**src/rtl/morse_pkg.sv**
```systemverilog
// Shared types and constants for the Morse symbol sequencer.
// Symbol encoding, character limits, FIFO entry layout and assembler states.
package morse_pkg;

  localparam logic SYM_DOT  = 1'b0;
  localparam logic SYM_DASH = 1'b1;

  localparam int unsigned MAX_SYMBOLS = 5;
  localparam int unsigned CODE_W      = 5;
  localparam int unsigned LEN_W       = 3;

  localparam logic [LEN_W-1:0] LEN_SPACE = 3'd0;

  // One queued item: a character, or a word space when len == LEN_SPACE.
  typedef struct packed {
    logic [CODE_W-1:0] code;
    logic [LEN_W-1:0]  len;
    logic              err;
  } fifo_entry_t;

  localparam fifo_entry_t SPACE_ENTRY = '{code: 5'd0, len: LEN_SPACE, err: 1'b0};

  typedef enum logic {
    S_COLLECT = 1'b0,
    S_SPACE   = 1'b1
  } asm_state_t;

endpackage

```
**src/rtl/morse_out_fifo.sv**
```systemverilog
// Output queue for assembled characters and word spaces.
// First-word fall-through with a registered head; one write per cycle.
// Ports:
//   clk, reset     clock, async active-high reset
//   push/push_data write request and entry (discarded when full and not popping)
//   ready          consumer accepts head this cycle
//   out_valid/head registered head-of-queue outputs
//   drop           sticky, set when a write is discarded
module morse_out_fifo
  import morse_pkg::*;
#(
  parameter int unsigned DEPTH = 4
) (
  input  logic        clk,
  input  logic        reset,
  input  logic        push,
  input  fifo_entry_t push_data,
  input  logic        ready,
  output logic        out_valid,
  output fifo_entry_t head,
  output logic        drop
);

  localparam int unsigned AW = (DEPTH > 1) ? $clog2(DEPTH) : 1;

  fifo_entry_t   mem [0:DEPTH-1];
  logic [AW-1:0] wr_ptr, rd_ptr, rd_n;
  logic [AW:0]   fill, fill_n;
  logic          full, do_pop, do_push;
  fifo_entry_t   head_n;

  // Occupancy, accepted write/read and next head value.
  always_comb begin
    full    = (fill == (AW+1)'(DEPTH));
    do_pop  = out_valid & ready;
    do_push = push & (~full | do_pop);
    fill_n  = fill + (AW+1)'(do_push) - (AW+1)'(do_pop);
    rd_n    = do_pop ? rd_ptr + AW'(1) : rd_ptr;
    head_n  = mem[rd_n];
    // New head is the entry being written this cycle (bypass the array).
    if (do_push && (rd_n == wr_ptr)) head_n = push_data;
    if (fill_n == '0) head_n = '0;
  end

  // Entry storage: data only, no reset needed.
  always_ff @(posedge clk) begin
    if (do_push) mem[wr_ptr] <= push_data;
  end

  // Pointers, fill level, registered head and sticky drop.
  always_ff @(posedge clk or posedge reset) begin
    if (reset) begin
      wr_ptr    <= '0;
      rd_ptr    <= '0;
      fill      <= '0;
      out_valid <= 1'b0;
      head      <= '0;
      drop      <= 1'b0;
    end else begin
      if (do_push) wr_ptr <= wr_ptr + AW'(1);
      rd_ptr    <= rd_n;
      fill      <= fill_n;
      out_valid <= (fill_n != '0);
      head      <= head_n;
      drop      <= drop | (push & ~do_push);
    end
  end

endmodule

```
**src/rtl/morse_symbol_sequencer.sv**
```systemverilog
// Controller beside the Morse decoder FSM: unit-time base, symbol assembler
// and output queue with valid/ready hand-off.
// Optional build macro: MORSE_STATS_EN adds char_count (characters popped).
// Ports:
//   clk, reset              clock, async active-high reset
//   count_reset             synchronous clear of the unit timer
//   dot, dash, LG, WG       one-cycle pulses from the decoder FSM
//   count                   elapsed units since count_reset, saturating
//   out_valid/out_ready     queue head handshake
//   out_code/out_len/out_err head character (len 0 = word space)
//   drop                    sticky, an entry was lost on a full queue
//   char_count              (MORSE_STATS_EN) popped characters, wrapping
module morse_symbol_sequencer
  import morse_pkg::*;
#(
  parameter int unsigned BITS        = 5,
  parameter int unsigned UNIT_CYCLES = 5000000,
  parameter int unsigned FIFO_DEPTH  = 4
) (
  input  logic            clk,
  input  logic            reset,
  input  logic            count_reset,
  input  logic            dot,
  input  logic            dash,
  input  logic            LG,
  input  logic            WG,
  output logic [BITS-1:0] count,
  output logic            out_valid,
  input  logic            out_ready,
  output logic [4:0]      out_code,
  output logic [2:0]      out_len,
  output logic            out_err,
  output logic            drop
`ifdef MORSE_STATS_EN
  ,
  output logic [15:0]     char_count
`endif
);

  localparam int unsigned PW = (UNIT_CYCLES > 1) ? $clog2(UNIT_CYCLES) : 1;
  localparam logic [PW-1:0] PRESCALE_MAX = PW'(UNIT_CYCLES - 1);

  logic [PW-1:0] prescaler;

  // Unit timer: count_reset wins over the prescaler wrap; count saturates.
  always_ff @(posedge clk or posedge reset) begin
    if (reset) begin
      prescaler <= '0;
      count     <= '0;
    end else if (count_reset) begin
      prescaler <= '0;
      count     <= '0;
    end else if (prescaler == PRESCALE_MAX) begin
      prescaler <= '0;
      if (count != '1) count <= count + BITS'(1);
    end else begin
      prescaler <= prescaler + PW'(1);
    end
  end

  asm_state_t        state_q, state_n;
  logic [CODE_W-1:0] code_q, code_n;
  logic [LEN_W-1:0]  len_q, len_n;
  logic              err_q, err_n;
  logic              push_c;
  fifo_entry_t       push_data_c;

  // Assembler state and partial character.
  always_ff @(posedge clk or posedge reset) begin
    if (reset) begin
      state_q <= S_COLLECT;
      code_q  <= '0;
      len_q   <= '0;
      err_q   <= 1'b0;
    end else begin
      state_q <= state_n;
      code_q  <= code_n;
      len_q   <= len_n;
      err_q   <= err_n;
    end
  end

  // Next state and queue writes; priority WG > LG > dash > dot.
  always_comb begin
    state_n     = state_q;
    code_n      = code_q;
    len_n       = len_q;
    err_n       = err_q;
    push_c      = 1'b0;
    push_data_c = '0;

    case (state_q)
      S_SPACE: begin
        // Trailing space after a word; the assembler is already empty.
        push_c      = 1'b1;
        push_data_c = SPACE_ENTRY;
        state_n     = S_COLLECT;
      end
      default: begin
        if (WG) begin
          push_c = 1'b1;
          if (len_q != LEN_SPACE) begin
            push_data_c = '{code: code_q, len: len_q, err: err_q};
            code_n      = '0;
            len_n       = '0;
            err_n       = 1'b0;
            state_n     = S_SPACE;
          end else begin
            push_data_c = SPACE_ENTRY;
          end
        end else if (LG && (len_q != LEN_SPACE)) begin
          push_c      = 1'b1;
          push_data_c = '{code: code_q, len: len_q, err: err_q};
          code_n      = '0;
          len_n       = '0;
          err_n       = 1'b0;
        end
      end
    endcase

    // Symbols are recorded in either state unless a gap pulse took priority.
    if (!WG && !LG && (dash || dot)) begin
      if (len_q < LEN_W'(MAX_SYMBOLS)) begin
        code_n = code_q | (CODE_W'(dash ? SYM_DASH : SYM_DOT) << len_q);
        len_n  = len_q + LEN_W'(1);
      end else begin
        err_n = 1'b1;
      end
    end
  end

  fifo_entry_t head;

  morse_out_fifo #(
    .DEPTH (FIFO_DEPTH)
  ) u_fifo (
    .clk       (clk),
    .reset     (reset),
    .push      (push_c),
    .push_data (push_data_c),
    .ready     (out_ready),
    .out_valid (out_valid),
    .head      (head),
    .drop      (drop)
  );

  assign out_code = head.code;
  assign out_len  = head.len;
  assign out_err  = head.err;

`ifdef MORSE_STATS_EN
  // Characters taken by the consumer; spaces are not counted.
  always_ff @(posedge clk or posedge reset) begin
    if (reset) begin
      char_count <= '0;
    end else if (out_valid && out_ready && (head.len != LEN_SPACE)) begin
      char_count <= char_count + 16'd1;
    end
  end
`endif

endmodule
```
**config.mk**
```make
export PLATFORM = asap7
export DESIGN_NAME = morse_symbol_sequencer
export DESIGN_NICKNAME = d
export VERILOG_FILES = /design/src/rtl/morse_pkg.sv /design/src/rtl/morse_out_fifo.sv /design/src/rtl/morse_symbol_sequencer.sv
export SDC_FILE = /design/constraint.sdc
export NUM_CORES = 1
export LEC_CHECK = 0
export BUFFER_PORTS_ARGS = -buffer_cell BUFx4_ASAP7_75t_R
export CORE_MARGIN = 1.5
export CORE_UTILIZATION = 49
export CORNER = TC
export DETAILED_ROUTE_END_ITERATION = 8
export PLACE_DENSITY_LB_ADDON = 0.3
export RECOVER_POWER = 25
export REMOVE_ABC_BUFFERS = 1
export SKIP_CTS_REPAIR_TIMING = 1
export SLEW_MARGIN = 20
export SYNTH_ARGS = -nofsm -noshare
export SYNTH_HDL_FRONTEND = slang
export SYNTH_HIERARCHICAL = 1
export SYNTH_MINIMUM_KEEP_SIZE = 0
export SYNTH_SLANG_ARGS = --single-unit
```
**constraint.sdc**
```tcl
# times in ps, capacitances in fF
create_clock -name clk -period 820 [get_ports clk]
set_input_delay 41 -clock clk [delete_from_list [all_inputs] [get_ports clk]]
set_output_delay 41 -clock clk [all_outputs]
set_load 3 [all_outputs]
```
==> flow_summary.json, run 1 <==
{
  "cp_slowest_stage_delay_ps": 76,
  "cp.arrival_ps": 505,
  "wl_um": 1150,
  "clkSlewWorstSetupHoldPaths_ps": 25,
  "post_drt_wl_per_cell_um": 1.87,
  "yosysTopAreaCellShare_pct": 32.0,
  "power_leakage_nw": 52.0,
  "dp_cells": 598,
  "worst_pin_slew_ps": 182,
  "synth_warnings": 33,
  "syn2layout_area_growth_pct": 11.2,
  "hold_depth": 2,
  "grt_max_degree": 39,
  "hpwl_um": 768,
  "firstDrtPassIters": 3,
  "grt_pass1_wl_um": 1880,
  "cp_max_fo": 10,
  "finalMaxSlewViolations": 0,
  "cp_cell_sequence": "AND2x2 -> NAND2x1 -> AO21x1 -> INVx1 -> AO21x1 -> OA21x2 -> NOR2x1 -> FAx1 -> XNOR2x2 -> XNOR2x2 -> OR3x1 -> OA211x2",
  "num_vias": 4352,
  "rsz0062_at_grt": "false",
  "hold_ws_ps": 8.30,
  "cap_violations": 0,
  "synth_seq_cells": 92,
  "netlist_top_cells_area": "DFFASRHQNx1, DFFHQNx1, NOR2x1",
  "reg2regPathDepth": 12,
  "dominantRegCellSynth": "DFFASRHQNx1",
  "dieArea_um2": 214,
  "tritoncts": "built",
  "slew_headroom_pct": 43.1,
  "clkSinkCount": 92,
  "drt_iter0_markers": 136,
  "fin_tns_setup_ps": 0,
  "status": "completed",
  "ir_worst_vdd_v": 0.00208,
  "grt.total_usage_pct": 6.76,
  "hp-class": "primary input to register",
  "globalplace.congestion": 0.517,
  "yosysSeqAreaShare_pct": 47.8,
  "start_util_pct": 50.4,
  "final_cell_mix": "DFFASRHQNx1, TIEHIx1, NOR2x1, INVx1, AO21x1",
  "nets": 536,
  "max_freq_ghz": 2.25,
  "synth_cells": 457,
  "yosysTopAreaCell": "DFFASRHQNx1",
  "htreeDepth": 3,
  "fp-row-count": 42,
  "fp.dieH_um": 14.6,
  "hold_viol": 0,
  "drcViolationCount": 0,
  "max-clock-path-buffers": 2,
  "syn_area_um2": 66.4,
  "fin_skew_ps": 4.46,
  "clk_latency_ps": 66,
  "cp-end-kind": "register",
  "cp.required_ps": 880,
  "synth_cell_types": 36,
  "pin_count": 24,
  "final_antenna_net_count": 0,
  "cts_buffers": 9,
  "final_core_util_pct": 56.1,
  "root_buffer": "BUFx4",
  "async_flop_share_pct": 60.9,
  "via_per_inst": 7.06,
  "diodes": 0,
  "syn_avg_cell_area_um2": 0.145,
  "gr-total-overflow": 0,
  "cpMaxStageDelayCell": "DFFASRHQNx1",
  "io_buffers": 23,
  "start_kind": "register",
  "die_width_um": 14.6,
  "drive_gt1_share_pct": 20.9,
  "finalSetupViolations": 0,
  "core_um2": 132,
  "p_per_area_nw_per_um2": 6450,
  "stdcell_count": 616,
  "fin_crit_ps": 445,
  "grt_pass1_vias": 3912,
  "finalCritPeriodShare_pct": 54.3,
  "p_total_mw": 0.476,
  "critical_path_class": "register to register"
}
==> cell type report <==
class                   count  area, um2
multi-input cells         298       30.6
clock buffers              14       1.88
inverters                  44       2.01
tie cells                  56       2.45
well taps                  84       2.45
clock inverters             2      0.146
repair buffers             26       2.57
flip-flops and latches     92       31.7
fillers                   688       57.8
==> kinds of logic after synthesis <==
family                   synth area share, %
adder cells (fa/ha/maj)                0.307
other                                  0.132
AND/OR/NAND/NOR                         23.5
flip-flops                              47.8
buffers and inverters                   5.97
AO/OA/AOI/OAI                           19.6
XOR/XNOR                                2.66
==> cell usage after synthesis (3+ instances only) <==
cell type and count:
OR2x2 3, NOR2x1 42, OAI21x1 12, XNOR2x2 6
OR4x1 8, XOR2x2 5, OA21x2 20, BUFx3 6
AND2x2 17, BUFx2 12, OA211x2 13, AO32x1 3
AND4x1 9, DFFASRHQNx1 56, OR3x1 25, AOI21x1 6
NAND2x1 20, INVx1 41, DFFHQNx1 36, AO21x1 41
AOI211x1 18, AND3x1 38
==> critical path, delay by kind of cell (launching register included) <==
| kind | cells | cell delay, ps |
|---|---|---|
| adders and majority gates | 1 | 21 |
| AOI/OAI and AO/OA | 4 | 138 |
| and+or+nand+nor | 4 | 114 |
| xor gates and xnor gates | 2 | 70 |
| DFF | 1 | 76 |
| buffers and inverters | 1 | 18 |
==> power breakdown <==
| group | leakage [nW] | switching (mW) | internal, mW |
|---|---|---|---|
| clock | 2.63 | 0.0442 | 0.0444 |
| combinational | 32.8 | 0.105 | 0.103 |
| sequential | 16.6 | 0.0222 | 0.157 |
==> through the flow <==
step / cell area [um2] / setup WS (ps)
after floorplan: 66.8 / 411
after global placement: 71.7 / 387
after detailed placement: 71.7 / 379
after CTS: 73.7 / 375
after global routing: 73.8 / 361
final: 73.8 / 375
==> layer usage <==
| layer | wire length, um | global-route usage (%) | up-vias |
|---|---|---|---|
| M2 | 443 | 15.1 | 2448 |
| M6 | 0 | 0 | 0 |
| M5 | 23 | 1.94 | 0 |
| M7 | 0 | 0 | - |
| M4 | 92 | 2.04 | 24 |
| M3 | 594 | 13.9 | 224 |
| M1 | - | - | 1656 |
==> registers in the layout (all words and copies together), names as in the netlist, 3 cells and up <==
| register | flops |
|---|---|
| count | 5 |
| u_fifo/fill | 3 |
| code_q | 5 |
| u_fifo/mem | 36 |
| u_fifo/head | 9 |
| prescaler | 23 |
| len_q | 3 |
==> worst paths after layout <==
kind                                    startpoint                       end  slack, ps
min                                           dash       code_q[3]$_DFF_PP0_          8
max reg2reg                     len_q[0]$_DFF_PP0_  u_fifo/head[6]$_DFF_PP0_        375
min reg2reg                prescaler[12]$_DFF_PP0_   prescaler[12]$_DFF_PP0_         61
max in group asynchronous                    reset    prescaler[2]$_DFF_PP0_        745
max                             len_q[0]$_DFF_PP0_  u_fifo/head[6]$_DFF_PP0_        375
min in group asynchronous                    reset     u_fifo/drop$_DFF_PP0_         17
No activity file was read; power rests on OpenSTA's default activity.
==> inputs of run 2 (changes only) <==
- ABC_AREA: default -> 1
- clock period: 820 -> 384 ps (I/O delays scaled with it)
==> flow_summary.json, run 2 <==
{
  "status": "completed",
  "ys_top_cells_by_count": "NAND2x1, AOI21x1, INVx1",
  "wl_m4_um": 81,
  "fin_crit_ps": 375,
  "worst_slack_ps": 8.57,
  "num_vias": 4966,
  "drive_gt1_share_pct": 22.0,
  "top_regs": "u_fifo/mem: 36 flops, prescaler: 23 flops, u_fifo/head: 9 flops",
  "synth_warnings": 33,
  "clk_latency_ps": 66,
  "hold_ws_ps": 2.84,
  "io_buffers": 23,
  "core_um2": 157,
  "yosysTopAreaCell": "DFFASRHQNx1",
  "synth_cell_types": 36,
  "dieArea_um2": 246,
  "final_antenna_net_count": 0,
  "hold_viol": 0,
  "p_total_mw": 1.29,
  "cts_buffers": 9,
  "globalplace.congestion": 0.536,
  "yosysSeqAreaShare_pct": 40.2,
  "syn2layout_area_growth_pct": 11.4,
  "synth.most_common_cell": "NAND2x1",
  "grt_pass1_vias": 4783,
  "finalCritPeriodShare_pct": 97.8,
  "hpwl_um": 996,
  "clkSinkCount": 92,
  "die_width_um": 15.7,
  "cp_top_family": "buffers and inverters",
  "cp-end-kind": "register",
  "syn_area_um2": 79.0,
  "post_drt_wl_per_cell_um": 1.76,
  "async_flop_share_pct": 60.9,
  "fp-row-count": 46,
  "p_per_area_nw_per_um2": 14600,
  "synth_cells": 563,
  "drt_iter0_markers": 94,
  "gr-total-overflow": 0,
  "cp_cell_sequence": "AND3x1 -> INVx1 -> AO21x1 -> INVx1 -> AND3x2 -> OAI21x1 -> INVx2 -> FAx1 -> BUFx3 -> NAND2x1 -> AOI21x1 -> BUFx6f -> AOI21x1",
  "cap_violations": 0,
  "max_freq_ghz": 2.66,
  "cp.arrival_ps": 423,
  "cp_slowest_stage_delay_ps": 63,
  "grt_max_degree": 22,
  "htreeDepth": 3,
  "largest_register_ffs": 36,
  "regMostFlops": "u_fifo/mem",
  "grt_pass1_wl_um": 2220,
  "placed_area_um2": 85.4,
  "yosysTopAreaCellShare_pct": 26.9,
  "dr_wl_m3_um": 709,
  "wl_um": 1320,
  "grt.total_usage_pct": 6.84,
  "finalMaxSlewViolations": 0,
  "synth_seq_cells": 92,
  "finalSetupViolations": 0,
  "cpMaxStageDelayCell": "DFFASRHQNx1",
  "final_core_util_pct": 56.0,
  "ir_worst_vdd_v": 0.00453,
  "via_per_inst": 6.64,
  "slew_headroom_pct": 50.9,
  "start_kind": "register",
  "syn_avg_cell_area_um2": 0.140,
  "cp_max_fo": 10,
  "detail_route.wirelength.m2_um": 500,
  "pin_count": 24,
  "tritoncts": "built",
  "drcViolationCount": 0,
  "fin_skew_ps": 4.67,
  "cp_num_buf_inv": 5,
  "root_buffer": "BUFx4",
  "dominantRegCellSynth": "DFFASRHQNx1",
  "worst_pin_slew_ps": 157,
  "fp.dieH_um": 15.7,
  "critical_path_class": "register to register",
  "diodes": 0,
  "final_cell_mix": "NAND2x1, AOI21x1, INVx1, DFFASRHQNx1, TIEHIx1",
  "final_common_cell": "NAND2x1",
  "post-place-ws_ps": -17.4,
  "netlist_top_cells_area": "DFFASRHQNx1, DFFHQNx1, AOI21x1",
  "start_util_pct": 50.3,
  "firstDrtPassIters": 2,
  "hp-class": "primary input to register",
  "max-clock-path-buffers": 2,
  "design_area_um2": 88.0,
  "power_leakage_nw": 60.3,
  "highest_layer": "M5",
  "cp.required_ps": 431,
  "clkSlewWorstSetupHoldPaths_ps": 27,
  "nets": 660
}
-- run 2: worst paths after layout --
path	from	to	slack, ps	cells past startpoint
max in group asynchronous	reset	prescaler[17]$_DFF_PP0_	251	4
worst max register to register	len_q[0]$_DFF_PP0_	u_fifo/head[6]$_DFF_PP0_	9	13
worst min register to register	u_fifo/mem[2][6]$_DFFE_PP_	u_fifo/mem[2][6]$_DFFE_PP_	54	1
min in group asynchronous	reset	u_fifo/fill[1]$_DFF_PP0_	10	3
worst min-delay path	dash	code_q[0]$_DFF_PP0_	3	3
worst max-delay path	len_q[0]$_DFF_PP0_	u_fifo/head[6]$_DFF_PP0_	9	13
-- run 2: layer usage --
| layer | GRT usage [%] | vias to the layer above |
|---|---|---|
| M4 | 1.52 | 22 |
| M3 | 14.6 | 177 |
| M6 | 0 | 0 |
| M2 | 14.8 | 2824 |
| M1 | - | 1943 |
| M7 | 0 | - |
| M5 | 2.18 | 0 |
-- run 2: worst register-to-register path, stage delays in order, from the launching register on --
cell	delay [ps]
DFFASRHQNx1	63
AND3x1	33
INVx1	14
AO21x1	26
INVx1	15
AND3x2	34
OAI21x1	18
INVx2	15
FAx1	42
BUFx3	26
NAND2x1	14
AOI21x1	12
BUFx6f	26
AOI21x1	18
-- run 2: stage by stage --
step / TNS (ps) / cells
after floorplan: -330 / 595
after global placement: -2.09 / 724
after detailed placement: -159 / 724
after CTS: -194 / 740
after global routing: -16.6 / 748
final: 0 / 748
-- run 2: logic make-up (layout without fill, tap and decap cells) --
group                    count (synthesis)  in the layout  share of synthesized area (%)
other                                    2             56                          0.111
buffers and inverters                   90            129                           6.98
AND/OR/NAND/NOR                        231            231                           31.1
adder cells (fa/ha/maj)                  1              1                          0.258
AO/OA/AOI/OAI                          140            140                           20.0
XOR/XNOR                                 7              7                           1.42
flip-flops                              92             92                           40.2
-- run 2: area by class of cell --
cell class,count,area [um2]
clock buffer,13,1.66
clock inverter,3,0.219
fill,822,69.0
inverter,68,3.24
multi-input combinational,379,41.7
sequential,92,31.7
tap,92,2.68
tie,56,2.45
timing repair buffer,45,4.30
-- run 2: report_power, final --
| group | switching (mW) | internal [mW] | total, mW |
|---|---|---|---|
| sequential | 0.0822 | 0.402 | 0.484 |
| combinational | 0.360 | 0.261 | 0.621 |
| clock | 0.0965 | 0.0833 | 0.180 |
| total | 0.539 | 0.746 | 1.29 |
==> inputs of run 3 (changes only) <==
- ABC_AREA: 1 -> 0
- CORE_MARGIN: 1.5 -> 1.2
==> flow_summary.json, run 3 (same netlist as run 1, synthesis figures left out) <==
{
  "top_regs": "u_fifo/mem: 36 flops, prescaler: 23 flops, u_fifo/head: 9 flops",
  "dp_cells": 615,
  "final_cell_mix": "DFFASRHQNx1, TIEHIx1, NOR2x1, INVx1, AO21x1",
  "p_total_mw": 1.04,
  "syn2layout_area_growth_pct": 15.0,
  "finalSetupViolations": 9,
  "cp.required_ps": 443,
  "p_per_area_nw_per_um2": 13600,
  "post-place-ws_ps": -44.0,
  "dieArea_um2": 197,
  "cp_max_fo": 5,
  "diodes": 0,
  "finalMaxSlewViolations": 0,
  "grt_max_degree": 39,
  "multi_input_area_um2": 30.8,
  "ir_worst_vdd_v": 0.00447,
  "worst_pin_slew_ps": 183,
  "largest_register_ffs": 36,
  "fin_crit_ps": 401,
  "drive_gt1_share_pct": 25.6,
  "wl_um": 1130,
  "nets": 566,
  "final_antenna_net_count": 0,
  "regMostFlops": "u_fifo/mem",
  "finalCritPeriodShare_pct": 104,
  "grt.total_usage_pct": 7.24,
  "nFillCells": 681,
  "tritoncts": "built",
  "max-clock-path-buffers": 2,
  "clk_latency_ps": 66,
  "cts_buffers": 9,
  "clkSlewWorstSetupHoldPaths_ps": 26,
  "fp.dieH_um": 14.0,
  "post_drt_wl_per_cell_um": 1.75,
  "htreeDepth": 3,
  "slew_headroom_pct": 42.9,
  "root_buffer": "BUFx4",
  "fin_skew_ps": 4.42,
  "die_width_um": 14.0,
  "start_util_pct": 50.7,
  "timing.critical_path.to": "u_fifo/head[7]$_DFF_PP0_",
  "globalplace.congestion": 0.540,
  "hp-class": "primary input to register",
  "cap_violations": 0,
  "stdcell_count": 646,
  "critical_path_class": "register to register",
  "rr_endpoint": "u_fifo/head[7]$_DFF_PP0_",
  "drt_iter0_markers": 132,
  "grt_pass1_vias": 4003,
  "clkSinkCount": 92,
  "worst_slack_ps": -17.1,
  "setup.worst_path.start": "len_q[1]$_DFF_PP0_",
  "violations": "negative setup slack",
  "hpwl_um": 779,
  "r2r_slack_ps": -17,
  "grt_pass1_wl_um": 1860,
  "cp-end-kind": "register",
  "design_area_um2": 76.4,
  "seqCellArea_um2": 31.7,
  "drcViolationCount": 0,
  "placed_area_um2": 73.2,
  "rsz0062_at_grt": "true",
  "gr-total-overflow": 0,
  "io_buffers": 23,
  "power_leakage_nw": 55.5,
  "num_vias": 4414,
  "status": "finished, violations left",
  "pin_count": 24,
  "core_um2": 131,
  "reg2regPathDepth": 12,
  "fp-row-count": 42,
  "firstDrtPassIters": 3,
  "max_freq_ghz": 2.49,
  "cp.arrival_ps": 460,
  "hold_viol": 0,
  "r2r_start": "len_q[1]$_DFF_PP0_",
  "via_per_inst": 6.83,
  "final_core_util_pct": 58.3,
  "start_kind": "register"
}
==> run 3: cell types whose count changed in the layout (fill, tap and decap cells not counted), moves of 19 or more <==
cell | previous run | this run
AO21x1 | 12 | 40
OR3x1 | 2 | 25
OAI21x1 | 36 | 12
NAND2x1 | 70 | 19
AND3x1 | 19 | 38
AOI21x1 | 60 | 6
NAND3x1 | 24 | 2
==> run 3: how the worst min path moves through the flow <==
stage | from | end | slack, ps | cells after the start
5_1_grt | WG | len_q[2]$_DFF_PP0_ | 0.3 | 4
3_5_place_dp | count_reset | count[4]$_DFFE_PP0P_ | 44 | 2
4_1_cts | count_reset | count[4]$_DFFE_PP0P_ | -31 | 2
3_3_place_gp | count_reset | count[4]$_DFFE_PP0P_ | 44 | 2
6_report | WG | len_q[2]$_DFF_PP0_ | 4 | 4
2_1_floorplan | count_reset | count[4]$_DFFE_PP0P_ | 14 | 1
==> run 3: report_power, final <==
part / total (mW) / internal [mW] / switching (mW)
registers: 0.376 / 0.336 / 0.0403
logic: 0.484 / 0.245 / 0.239
clock network: 0.176 / 0.0842 / 0.0921
==> run 3: critical path, cell delays in order, from the launching register on <==
cell	delay (ps)
DFFASRHQNx1	74
AND2x4	32
NAND2x2	11
AO21x2	28
INVx2	10
AO21x1	25
OA21x2	25
NOR2x1	14
FAx1	21
XNOR2x2	33
XNOR2x2	38
OR3x2	41
OA211x2	39
==> run 3: cell type report <==
type	instances	area share (%)
clock buffers	14	2.27
tie cells	56	3.21
well taps	84	3.21
inverters	44	2.65
multi-input cells	299	40.4
clock inverters	2	0.191
flip-flops and latches	92	41.6
repair buffers	55	6.53
==> run 3: layer usage <==
| layer | vias up | part of all wire [%] | wire length [um] | track usage [%] |
|---|---|---|---|---|
| M1 | 1718 | - | - | - |
| M4 | 28 | 7.5 | 85 | 1.90 |
| M5 | 0 | 2.7 | 30 | 2.64 |
| M6 | 0 | 0 | 0 | 0 |
| M3 | 195 | 49 | 553 | 13.9 |
| M2 | 2473 | 41 | 463 | 17.1 |
| M7 | - | 0 | 0 | 0 |
==> run 3: metrics by stage <==
| step | TNS, ps | hold slack, ps |
|---|---|---|
| after global routing | -257 | 0.297 |
| after detailed placement | -391 | 44.0 |
| after CTS | -443 | -31.0 |
| after global placement | -301 | 44.2 |
| final | -147 | 3.53 |
| after floorplan | -227 | 13.8 |
